===== src/rtl/uart_tx_fifo.sv =====
// 8N1 UART transmitter fed by a small FIFO; a byte written to an idle block starts on the line one edge later.
// Back-to-back frames chain with no idle gap; writes while full are dropped.
module uart_tx_fifo #(
  parameter int CLKS_PER_BIT = 434,
  parameter int FIFO_DEPTH   = 4
) (
  input  logic       clkM,
  input  logic       rstM,
  input  logic [7:0] dataM,
  input  logic       wrM,
  output logic       txM,
  output logic       fullM,
  output logic       emptyM,
  output logic       busyM,
  output logic       doneM
);
  localparam int AW = $clog2(FIFO_DEPTH);
  localparam int CW = $clog2(CLKS_PER_BIT);
  localparam logic [CW-1:0] CNT_LAST  = CW'(CLKS_PER_BIT - 1);
  localparam logic [AW:0]   DEPTH_CNT = (AW+1)'(FIFO_DEPTH);

  typedef enum logic [1:0] {IDLE, START, DATA, STOP} state_t;

  state_t        state, state_nxt;
  logic [CW-1:0] cnt, cnt_nxt;
  logic [2:0]    idx, idx_nxt;
  logic [7:0]    shift, shift_nxt;
  logic          tx_nxt, done_nxt, pop, push;

  logic [7:0]    mem [FIFO_DEPTH];
  logic [AW-1:0] rd_ptr, wr_ptr;
  logic [AW:0]   count, count_nxt;

  // fullM is the registered flag, so a pop on the same edge cannot rescue a write
  assign push  = wrM && !fullM;
  assign busyM = (state != IDLE);

  always_comb begin
    count_nxt = count;
    case ({push, pop})
      2'b10:   count_nxt = count + 1'b1;
      2'b01:   count_nxt = count - 1'b1;
      default: count_nxt = count;
    endcase
  end

  always_ff @(posedge clkM or negedge rstM) begin
    if (!rstM) begin
      rd_ptr <= '0;
      wr_ptr <= '0;
      count  <= '0;
      fullM  <= 1'b0;
      emptyM <= 1'b1;
    end else begin
      if (push) wr_ptr <= wr_ptr + 1'b1;
      if (pop)  rd_ptr <= rd_ptr + 1'b1;
      count  <= count_nxt;
      fullM  <= (count_nxt == DEPTH_CNT);
      emptyM <= (count_nxt == '0);
    end
  end

  always_ff @(posedge clkM) begin
    if (push) mem[wr_ptr] <= dataM;
  end

  always_comb begin
    state_nxt = state;
    cnt_nxt   = cnt;
    idx_nxt   = idx;
    shift_nxt = shift;
    tx_nxt    = txM;
    done_nxt  = 1'b0;
    pop       = 1'b0;
    case (state)
      IDLE: begin
        tx_nxt = 1'b1;
        if (!emptyM) begin
          pop       = 1'b1;
          shift_nxt = mem[rd_ptr];
          state_nxt = START;
          tx_nxt    = 1'b0;
          cnt_nxt   = '0;
        end
      end
      START: begin
        if (cnt == CNT_LAST) begin
          state_nxt = DATA;
          idx_nxt   = 3'd0;
          cnt_nxt   = '0;
          tx_nxt    = shift[0];
        end else begin
          cnt_nxt = cnt + 1'b1;
        end
      end
      DATA: begin
        if (cnt == CNT_LAST) begin
          cnt_nxt = '0;
          if (idx == 3'd7) begin
            state_nxt = STOP;
            tx_nxt    = 1'b1;
          end else begin
            idx_nxt = idx + 3'd1;
            tx_nxt  = shift[idx + 3'd1];
          end
        end else begin
          cnt_nxt = cnt + 1'b1;
        end
      end
      STOP: begin
        if (cnt == CNT_LAST) begin
          done_nxt = 1'b1;
          cnt_nxt  = '0;
          // chain straight into the next start bit when more data is waiting
          if (!emptyM) begin
            pop       = 1'b1;
            shift_nxt = mem[rd_ptr];
            state_nxt = START;
            tx_nxt    = 1'b0;
          end else begin
            state_nxt = IDLE;
            tx_nxt    = 1'b1;
          end
        end else begin
          cnt_nxt = cnt + 1'b1;
        end
      end
      default: begin
        state_nxt = IDLE;
        tx_nxt    = 1'b1;
      end
    endcase
  end

  always_ff @(posedge clkM or negedge rstM) begin
    if (!rstM) begin
      state <= IDLE;
      cnt   <= '0;
      idx   <= '0;
      shift <= '0;
      txM   <= 1'b1;
      doneM <= 1'b0;
    end else begin
      state <= state_nxt;
      cnt   <= cnt_nxt;
      idx   <= idx_nxt;
      shift <= shift_nxt;
      txM   <= tx_nxt;
      doneM <= done_nxt;
    end
  end
endmodule

===== config.mk =====
export PLATFORM = ihp-sg13g2
export DESIGN_NAME = uart_tx_fifo
export DESIGN_NICKNAME = d
export VERILOG_FILES = /design/src/rtl/uart_tx_fifo.sv
export SDC_FILE = /design/constraint.sdc
export NUM_CORES = 1
export LEC_CHECK = 0
export BUFFER_PORTS_ARGS = -buffer_cell sg13g2_buf_2
export CAP_MARGIN = 15
export CORE_MARGIN = 20
export CORE_UTILIZATION = 24
export DETAILED_ROUTE_END_ITERATION = 6
export GPL_TIMING_DRIVEN = 1
export SYNTH_ARGS = -nofsm -noshare
export SYNTH_HDL_FRONTEND = slang
export SYNTH_SLANG_ARGS = --single-unit

===== constraint.sdc =====
create_clock -name clkM -period 2.8 [get_ports clkM]
set_input_delay 0.42 -clock clkM [delete_from_list [all_inputs] [get_ports clkM]]
set_output_delay 0.42 -clock clkM [all_outputs]
set_load 0.02 [all_outputs]

==> results of run 1 <==
cells in the final DEF (no fill, tap or decap), types with 3 or more instances in the layout:
cell type   n
nor3_1      7
nand2b_1    3
nand3_1     5
nand4_1     4
xor2_1      6
xnor2_1     8
nor4_1      6
a21oi_1     5
buf_1      13
mux2_1     45
buf_2      15
inv_1      27
a221oi_1    3
nor2_1     15
a22oi_1     5
mux4_1      9
dfrbpq_1   65
buf_16     16
nand2_1    13
tiehi      32
o21ai_1    10
through the flow:
step | hold slack (ps) | power (mW) | setup slack, ps
after CTS | 301 | 3.66 | 1220
after detailed placement | 293 | 2.42 | 1270
final | 298 | 3.63 | 1240
after global placement | 298 | 2.40 | 1290
after floorplan | 263 | 2.27 | 1610
after global routing | 317 | 3.77 | 1120
report_power, final:
group | switching [mW] | internal [mW] | total (mW)
combinational | 0.201 | 0.330 | 0.531
clock | 0.355 | 0.870 | 1.22
sequential | 0.154 | 1.72 | 1.87
cell usage after synthesis, drive strengths merged, types with 4 or more instances:
cell | count | area share, %
nand3 | 5 | 0.81
a22oi | 5 | 0.97
nor3 | 9 | 1.7
buf | 8 | 1.4
mux2 | 45 | 15
xnor2 | 8 | 2.1
nor2 | 17 | 2.3
xor2 | 6 | 1.5
dfrbpq | 65 | 57
mux4 | 9 | 6.1
o21ai | 10 | 1.6
inv | 12 | 1.2
nand2 | 14 | 1.9
nand4 | 4 | 0.77
nor4 | 7 | 1.5
a21oi | 5 | 0.81
nand2b | 4 | 0.74
layout make-up:
cell class / count / share of cell area, %
clock inverter: 15 / 1.20
timing repair buffer: 28 / 3.38
multi-input combinational: 163 / 33.4
sequential: 65 / 46.7
tie: 32 / 3.40
inverter: 12 / 0.957
clock buffer: 17 / 11.0
final timing paths:
kind / start / to / slack [ps] / depth (start not counted)
max: state[0] / emptyM / 1240 / 7
min: txM / txM / 300 / 2
max reg2reg: state[0] / emptyM / 1240 / 7
min reg2reg: txM / txM / 300 / 2
max in group asynchronous: rstM / shift[5] / 1910 / 3
min in group asynchronous: rstM / cnt[5] / 330 / 1
registers in the layout, summed over array words and instances, names as in the netlist, 2 cells and up:
signal and cells:
wr_ptr 2, rd_ptr 2, state 2, mem 32, count 3, shift 8, cnt 9, idx 3
routing by layer:
layer	wire [microns]	track usage [%]	up-vias
Metal5	0	0	-
Metal4	92	0	0
Metal3	3740	5.23	20
Metal2	4520	8.04	899
Metal1	-	-	1078
tightest hold or removal path: cells and delay by family, from the launching register on:
family | cells | cell delay [ps]
AOI/OAI and AO/OA | 1 | 40
and+or+nand+nor | 1 | 40
DFF | 1 | 180
kinds of logic (layout without fill, tap and decap cells):
family | count (synthesis) | in the layout | share of synthesized area, %
multiplexers | 54 | 54 | 20.6
buffers and inverters | 20 | 72 | 2.58
other | 1 | 32 | 0.129
AO/OA/AOI/OAI | 25 | 25 | 4.61
flip-flops | 65 | 65 | 56.7
XOR/XNOR | 14 | 14 | 3.62
AND/OR/NAND/NOR | 70 | 70 | 11.8
==> reports/metrics.yaml, run 1 <==
run_status:
  status: "finished with violations"
  failed_checks: "fanout limit"
sta:
  drv_slew: 0
  rsz0062_at_grt: "false"
  max_freq_mhz: 640
  setup_tns_ps: 0
  min_period_ps: 1560
  tightest_slew_ps: 461
  hold_viol: 0
  fanout_violations: 1
  maxSlewHeadroom_pct: 81.6
  setup_viol: 0
  skew_ps: 6.35
  fin_crit_sh_pct: 55.8
cells_and_area:
  insertedDiodeCount: 0
  final_layout_size_suffix_gt1_share_pct: 12.3
  multi_input_area_sq_um: 2280
  finalNetCount: 330
  fin_cells: 332
  final_util_pct: 30.3
  design_area_sq_um: 6830
  syn2layout_area_growth_pct: 21.5
  regArea_sq_um: 3180
  nFillCells: 1432
clocking:
  cts_tree: "done"
  cts_buffers: 17
  clk_latency_ps: 290
  path_clk_slew_ps: 30
  cts_max_level: 4
  post_cts.repair.setup_buffers: 0
  cts.sinks: 65
  cts.path.max_buffers: 2
  postCtsHoldBufs: 0
  cts.root.buffer_cell: "buf_8"
  cts_resized: 0
synthesis:
  synth_cells: 249
  ys_ff_latch: 65
  yosysUniqueCellTypes: 33
  synthesis.area_sq_um: 5620
  syn_area_per_cell_sq_um: 22.6
  yosysSeqAreaShare_pct: 56.7
  synth_ff_type: "dfrbpq_1"
  yosys_warnings: 1
global_routing:
  grt_pass1_vias: 2053
  overflow: 0
  grt_usage_pct: 3.24
  grt_max_degree: 17
  antenna_found_initial: 0
  grt_pass1_wl_mm: 13.3
detailed_routing:
  totalWireLength_mm: 8.36
  routed_via_density: 6.02
  drt-pass1-iter-count: 4
  wl_per_cell_microns: 25.2
  ant_nets: 0
  drc: 0
  num_vias: 1997
  initialDrtViolationCount: 72
setup_path:
  crit_top_cell: "buf_1"
  critical-path-top-delay-family: "buffers and inverters"
  startpoint_type: "flip-flop"
  worstSetupEndpointType: "flip-flop"
  worstPathMaxFanout: 8
  cp.buffers_inverters: 3
  critPathArrivalTime_ps: 1710
  slowest_delay_ps: 220
  slowest_stage: "a22oi_1"
  worstPathCellList: "buf_1 > inv_1 > nor4_1 > a22oi_1 > buf_1 > xnor2_1 > a221oi_1"
  cp.required_ps: 2940
  path_class: "reg2reg"
floorplan:
  initial_core_util_pct: 25.0
  num_rows: 39
  coreArea_sq_um: 22500
  tap_cells: 0
  num_io_pins: 16
  die-area_sq_um: 37300
  fp.dieW_microns: 193
  die_h_microns: 193
placed_design:
  place_congestion: 0.478
  portBuffers: 15
  dp_hpwl_mm: 5.89
  place_area_sq_um: 5990
  placedCellCount: 300
pwr:
  total_leakage_power_nw: 1030
  vdd_drop_max_uv: 10300
  p_per_area_nw_per_um2: 531
flow_run:
  cap_violations: 0
min_path:
  hp-class: "reg2reg"
No activity file was read; power rests on OpenSTA's default activity.
==> run 2: changes to the inputs <==
clock period = 1.36 ns   (was 2.8 ns; I/O delays follow)
==> reports/metrics.yaml, run 2 (synthesis results as in run 1) <==
cells_and_area:
  largest_reg_flops: 32  # unchanged
  insertedDiodeCount: 0  # unchanged
  top_register: "mem"  # unchanged
  final_common_cell: "dfrbpq_1"  # unchanged
  syn2layout_area_growth_pct: 23.1  # was 21.5%
  reg.largest.list: "mem x32, cnt x9, shift x8"  # unchanged
  finalNetCount: 341  # was 330
  final_cell_mix: "dfrbpq_1 (65), mux2_1 (45), tiehi (32), inv_1 (27), buf_2 (20)"  # was dfrbpq_1 (65), mux2_1 (45), tiehi (32), inv_1 (27), buf_16 (16)
  final_layout_size_suffix_gt1_share_pct: 13.4  # was 12.3%
floorplan:
  num_rows: 39  # unchanged
  die_h_microns: 193  # unchanged
  num_io_pins: 16  # unchanged
  tap_cells: 0  # unchanged
  coreArea_sq_um: 22500  # unchanged
  fp.dieW_microns: 193  # unchanged
  initial_core_util_pct: 25.0  # unchanged
  die-area_sq_um: 37300  # unchanged
sta:
  fin_crit_sh_pct: 90.8  # was 55.8%
  holdWs_ps: 130  # was 298 ps
  drv_slew: 0  # unchanged
  maxSlewHeadroom_pct: 88.5  # was 81.6%
  max_freq_mhz: 810  # was 640 MHz
  skew_ps: 6.08  # was 6.35 ps
  fanout_violations: 1  # unchanged
  min_period_ps: 1230  # was 1560 ps
  hold_viol: 0  # unchanged
  tightest_slew_ps: 287  # was 461 ps
  setup_slack_ps: 125  # was 1240 ps
  setup_tns_ps: 0  # unchanged
  setup_viol: 0  # unchanged
  rsz0062_at_grt: "false"  # unchanged
setup_path:
  startpoint_type: "flip-flop"  # unchanged
  worstSetupEndpointType: "flip-flop"  # unchanged
  rr_worst_depth: 6  # was 7
  reg2reg_slack_ps: 130  # was 1240 ps
  crit_path_end: "count[2]"  # was emptyM
  timing.rr.end: "count[2]"  # was emptyM
  critPathArrivalTime_ps: 1400  # was 1710 ps
  slowest_stage: "dfrbpq_1"  # was a22oi_1
  cp.required_ps: 1520  # was 2940 ps
  worstPathCellList: "nand3b_1 > nor4_1 > a22oi_1 > buf_1 > mux2_1 > xor2_1"  # was buf_1 > inv_1 > nor4_1 > a22oi_1 > buf_1 > xnor2_1 > a221oi_1
  path_class: "reg2reg"  # unchanged
  startpoint: "cnt[6]"  # was state[0]
  worstPathMaxFanout: 6  # was 8
  reg2reg_from: "cnt[6]"  # was state[0]
  slowest_delay_ps: 210  # was 220 ps
detailed_routing:
  routed_via_density: 5.98  # was 6.02
  initialDrtViolationCount: 93  # was 72
  num_vias: 2052  # was 1,997
  drt-pass1-iter-count: 4  # unchanged
  wl_per_cell_microns: 25.4  # was 25.2 microns
  drc: 0  # unchanged
  ant_nets: 0  # unchanged
  totalWireLength_mm: 8.70  # was 8.36 mm
flow_run:
  cap_violations: 0  # unchanged
placed_design:
  place_ws_ps: 122  # was 1270 ps
  place_congestion: 0.479  # was 0.478
  dp_hpwl_mm: 6.30  # was 5.89 mm
  portBuffers: 15  # unchanged
pwr:
  total_leakage_power_nw: 1020  # was 1030 nW
  vdd_drop_max_uv: 13000  # was 10,300 uV
  p_per_area_nw_per_um2: 1080  # was 531 nW/um^2
run_status:
  status: "finished with violations"  # unchanged
  failed_checks: "fanout limit"  # unchanged
clocking:
  cts_tree: "done"  # unchanged
  cts.root.buffer_cell: "buf_8"  # unchanged
  path_clk_slew_ps: 30  # about the same
  cts.path.max_buffers: 2  # unchanged
  cts_buffers: 17  # unchanged
  clk_latency_ps: 290  # about the same
  cts.sinks: 65  # unchanged
  post_cts.repair.setup_buffers: 0  # unchanged
  cts_max_level: 4  # unchanged
  postCtsHoldBufs: 0  # unchanged
  cts_resized: 0  # unchanged
global_routing:
  antenna_found_initial: 0  # unchanged
  grt_pass1_wl_mm: 14.0  # was 13.3 mm
  overflow: 0  # unchanged
  grt_pass1_vias: 2213  # was 2,053
  grt_max_degree: 17  # unchanged
  grt_usage_pct: 3.39  # was 3.24%
min_path:
  hp-class: "in2reg"  # was reg2reg
[run 2: how the worst min path moves through the flow]
stage,slack [ps],cells after the start,from,endpoint
global route,120,2,dataM[6],mem[0][6]
detailed placement,300,2,txM,txM
global placement,290,2,txM,txM
finish,130,2,dataM[5],mem[1][5]
CTS,110,2,dataM[5],mem[1][5]
floorplan,260,2,txM,txM
[run 2: routing by layer]
metal   global-route usage, %  vias to the layer above  share of wire (%)  wire, microns
Metal5                      0                        -                  0              0
Metal1                      -                     1104                  -              -
Metal4                 0.0967                        0                1.7            152
Metal3                   5.36                       28                 44           3800
Metal2                   8.47                      920                 55           4750
[run 2: final cells by class]
type	count	area [sq um]
clock buffers	17	749
inverters	12	65.3
flip-flops and latches	65	3180
clock inverters	15	81.6
repair buffers	39	319
fillers	1467	15600
multi-input cells	163	2280
tie cells	32	232
[run 2: report_power, final]
| group | switching, mW | internal, mW |
|---|---|---|
| clock network | 0.713 | 1.79 |
| logic | 0.450 | 0.696 |
| registers | 0.311 | 3.53 |
[run 2: stage by stage]
step                      area, sq um  utilization (%)  power, mW  cells
after floorplan                  5840                -       4.68    280
after global placement           6080             27.0       4.96    311
after detailed placement         6080             27.0       5.02    311
after CTS                        6910             30.7       7.56    343
after global routing             6910             30.7       7.77    343
final                            6910             30.7       7.49    343
[run 2: worst max-delay path, delay by kind of cell, from the launching register on]
family | cells | cell delay [ps]
AOI/OAI and AO/OA | 1 | 160
xor gates and xnor gates | 1 | 90
and+or+nand+nor | 2 | 310
muxes | 1 | 160
buffers and inverters | 1 | 160
DFF | 1 | 210
==> run 3: changes to the inputs <==
ABC_AREA = 1   (was unset)
CORE_UTILIZATION = 50   (was 24)
GPL_TIMING_DRIVEN = 0   (was 1)
PLACE_DENSITY = 0.72   (was unset)
==> reports/metrics.yaml, run 3 <==
min_path:
  hp-class: "in2reg"  # unchanged
  hold_depth: 3  # was 2
clocking:
  cts_max_level: 4  # unchanged
  cts_tree: "done"  # unchanged
  clk_latency_ps: 340  # was 290 ps
  cts.sinks: 65  # unchanged
  cts_buffers: 17  # unchanged
  path_clk_slew_ps: 30  # about the same
  cts.path.max_buffers: 2  # unchanged
  cts.root.buffer_cell: "buf_4"  # was buf_8
detailed_routing:
  totalWireLength_mm: 9.44  # was 8.70 mm
  dr_wl_metal4_microns: 199  # was 152 microns
  routed_via_density: 5.64  # was 5.98
  drt-pass1-iter-count: 4  # unchanged
  ant_nets: 0  # unchanged
  num_vias: 2602  # was 2,052
  dr.max_layer_used: "Metal4"  # unchanged
  drc: 0  # unchanged
  initialDrtViolationCount: 149  # was 93
  drt-metal2-wl_mm: 4.99  # was 4.75 mm
  wl_per_cell_microns: 20.5  # was 25.4 microns
  dr_wl_metal3_mm: 4.26  # was 3.80 mm
flow_run:
  cap_violations: 0  # unchanged
synthesis:
  synthesis.area_sq_um: 5680  # was 5620 sq um
  synth_compound_area_share_pct: 14.3  # was 4.61%
  synth-xor-area-share_pct: 1.02  # was 3.62%
  synth-simple-area-share_pct: 20.4  # was 11.8%
  synthTopCellsByArea: "dfrbpq_1 (56%), o21ai_1 (11%), nand2_1 (7.0%)"  # was dfrbpq_1 (57%), mux2_1 (15%), mux4_1 (6.1%)
  synth_most_common_cell: "o21ai_1"  # was dfrbpq_1
  synth_cells: 359  # was 249
  yosysSeqAreaShare_pct: 56.0  # was 56.7%
  yosys_warnings: 1  # unchanged
  synth_top_area_share_pct: 56.0  # was 56.7%
  ys_ff_latch: 65  # unchanged
  synthMuxAreaShare_pct: 1.60  # was 20.6%
  yosysUniqueCellTypes: 29  # was 33
  netlist_top_cells_count: "o21ai_1 (66), dfrbpq_1 (65), nand2_1 (55)"  # was dfrbpq_1 (65), mux2_1 (45), nor2_1 (15)
  syn_area_per_cell_sq_um: 15.8  # was 22.6 sq um
  synth_ff_type: "dfrbpq_1"  # unchanged
  synth_largest_area_cell: "dfrbpq_1"  # unchanged
  synth_comb_area_leader: "simple AND/OR/NAND/NOR gates"  # was multiplexers
setup_path:
  slowest_stage: "dfrbpq_1"  # unchanged
  worstPathMaxFanout: 8  # was 6
  reg2reg_slack_ps: 110  # was 130 ps
  worstSetupEndpointType: "flip-flop"  # unchanged
  slowest_delay_ps: 170  # was 210 ps
  worstPathCellList: "buf_2 > buf_2 > inv_2 > buf_1 > buf_4 > o21ai_1 > o21ai_1 > mux2_1"  # was nand3b_1 > nor4_1 > a22oi_1 > buf_1 > mux2_1 > xor2_1
  startpoint_type: "flip-flop"  # unchanged
  rr_worst_depth: 8  # was 6
  cp.required_ps: 1580  # was 1520 ps
  critPathArrivalTime_ps: 1460  # was 1400 ps
  path_class: "reg2reg"  # unchanged
global_routing:
  grt_pass1_wl_mm: 15.4  # was 14.0 mm
  grt_usage_pct: 6.35  # was 3.39%
  overflow: 0  # unchanged
  antenna_found_initial: 0  # unchanged
  grt_pass1_vias: 2617  # was 2,213
  grt_max_degree: 17  # unchanged
sta:
  max_freq_mhz: 803  # was 810 MHz
  maxSlewHeadroom_pct: 90.4  # was 88.5%
  setup_slack_ps: 115  # was 125 ps
  hold_viol: 0  # unchanged
  setup_viol: 0  # unchanged
  drv_slew: 0  # unchanged
  fin_crit_sh_pct: 91.6  # was 90.8%
  min_period_ps: 1250  # was 1230 ps
  tightest_slew_ps: 240  # was 287 ps
  rsz0062_at_grt: "false"  # unchanged
  setup_tns_ps: 0  # unchanged
  fanout_violations: 1  # unchanged
  skew_ps: 6.95  # was 6.08 ps
cells_and_area:
  final_common_cell: "o21ai_1"  # was dfrbpq_1
  largest_reg_flops: 32  # unchanged
  finalNetCount: 459  # was 341
  insertedDiodeCount: 0  # unchanged
  syn2layout_area_growth_pct: 18.0  # was 23.1%
  top_register: "mem"  # unchanged
  final_cell_mix: "o21ai_1 (66), dfrbpq_1 (65), inv_1 (56), nand2_1 (55), tiehi (32)"  # was dfrbpq_1 (65), mux2_1 (45), tiehi (32), inv_1 (27), buf_2 (20)
  final_layout_size_suffix_gt1_share_pct: 13.9  # was 13.4%
  reg.largest.list: "mem x32, cnt x9, shift x8"  # unchanged
placed_design:
  portBuffers: 15  # unchanged
  place_congestion: 0.486  # was 0.479
  dp_hpwl_mm: 6.87  # was 6.30 mm
  place_ws_ps: -101  # was 122 ps
floorplan:
  die-area_sq_um: 21500  # was 37,300 sq um
  die_h_microns: 147  # was 193 microns
  fp.dieW_microns: 147  # was 193 microns
  num_io_pins: 16  # unchanged
  num_rows: 27  # was 39
  initial_core_util_pct: 52.5  # was 25.0%
  coreArea_sq_um: 10800  # was 22,500 sq um
  tap_cells: 0  # unchanged
run_status:
  failed_checks: "fanout limit"  # unchanged
  status: "finished with violations"  # unchanged
pwr:
  p_per_area_nw_per_um2: 860  # was 1080 nW/um^2
  total_leakage_power_nw: 291  # was 1020 nW
  vdd_drop_max_uv: 10100  # was 13,000 uV
run 3: cell types whose count changed after synthesis, sizes merged, moves of 6 or more:
cell,before,now
o21ai,10,66
nand2,14,66
mux2,45,5
inv,12,47
a21oi,5,18
nand3,5,18
nor2,17,30
mux4,9,0
nor4,7,1
xor2,6,0
run 3: power by group:
part	switching (mW)	internal (mW)
Combinational	0.496	0.316
Sequential	0.190	3.28
Clock	0.562	0.919
run 3: what timing repair did:
action | in CTS | in global routing
hold endpoints to repair | 0 | 0
pin swaps | 0 | 3
setup buffers | 0 | 9
setup endpoints to repair | 8 | 21
hold buffers | 0 | 0
gates resized for setup | 3 | 3
run 3: routing by layer:
metal | up-vias | track usage, %
Metal1 | 1391 | -
Metal2 | 1164 | 15.8
Metal3 | 47 | 10.3
Metal4 | 0 | 0
Metal5 | - | 0
run 3: worst paths after layout:
path                            startpoint         to
worst max-delay path             rd_ptr[0]   shift[7]
worst min register to register    shift[2]   shift[2]
worst max register to register   rd_ptr[0]   shift[7]
max in group asynchronous             rstM  wr_ptr[0]
min in group asynchronous             rstM   state[1]
worst min-delay path              dataM[6]  mem[0][6]
run 3: through the flow:
stage               hold WS, ps  total power [mW]  utilization (%)  cells  instance area, sq um
detailed placement          282              4.27             56.8    420                  6150
global route               84.4              6.02             62.0    461                  6710
CTS                        89.1              5.76             61.3    452                  6630
floorplan                   268              4.01                -    390                  5910
finish                      104              5.77             62.0    461                  6710
global placement            278              4.21             55.8    405                  6040
run 3: final cells by class:
| cell class | instances | area, sq um |
|---|---|---|
| sequential | 65 | 3180 |
| fill | 567 | 4120 |
| buffer | 11 | 99.8 |
| tie | 32 | 232 |
| timing repair buffer | 39 | 321 |
| clock buffer | 17 | 392 |
| multi-input combinational | 235 | 2120 |
| clock inverter | 15 | 81.6 |
| inverter | 47 | 274 |
run 3: cells by family (layout without fill, tap and decap cells):
family,Yosys count,after routing
other,1,32
multiplexers,5,5
flip-flops,65,65
AND/OR/NAND/NOR,138,138
buffers and inverters,58,129
XOR/XNOR,4,4
AO/OA/AOI/OAI,88,88
run 3: worst max-delay path, delay by kind of cell (launching register included):
family | cells | cell delay [ps]
buf+inv | 5 | 610
compound gates | 2 | 220
flops | 1 | 170
mux | 1 | 130
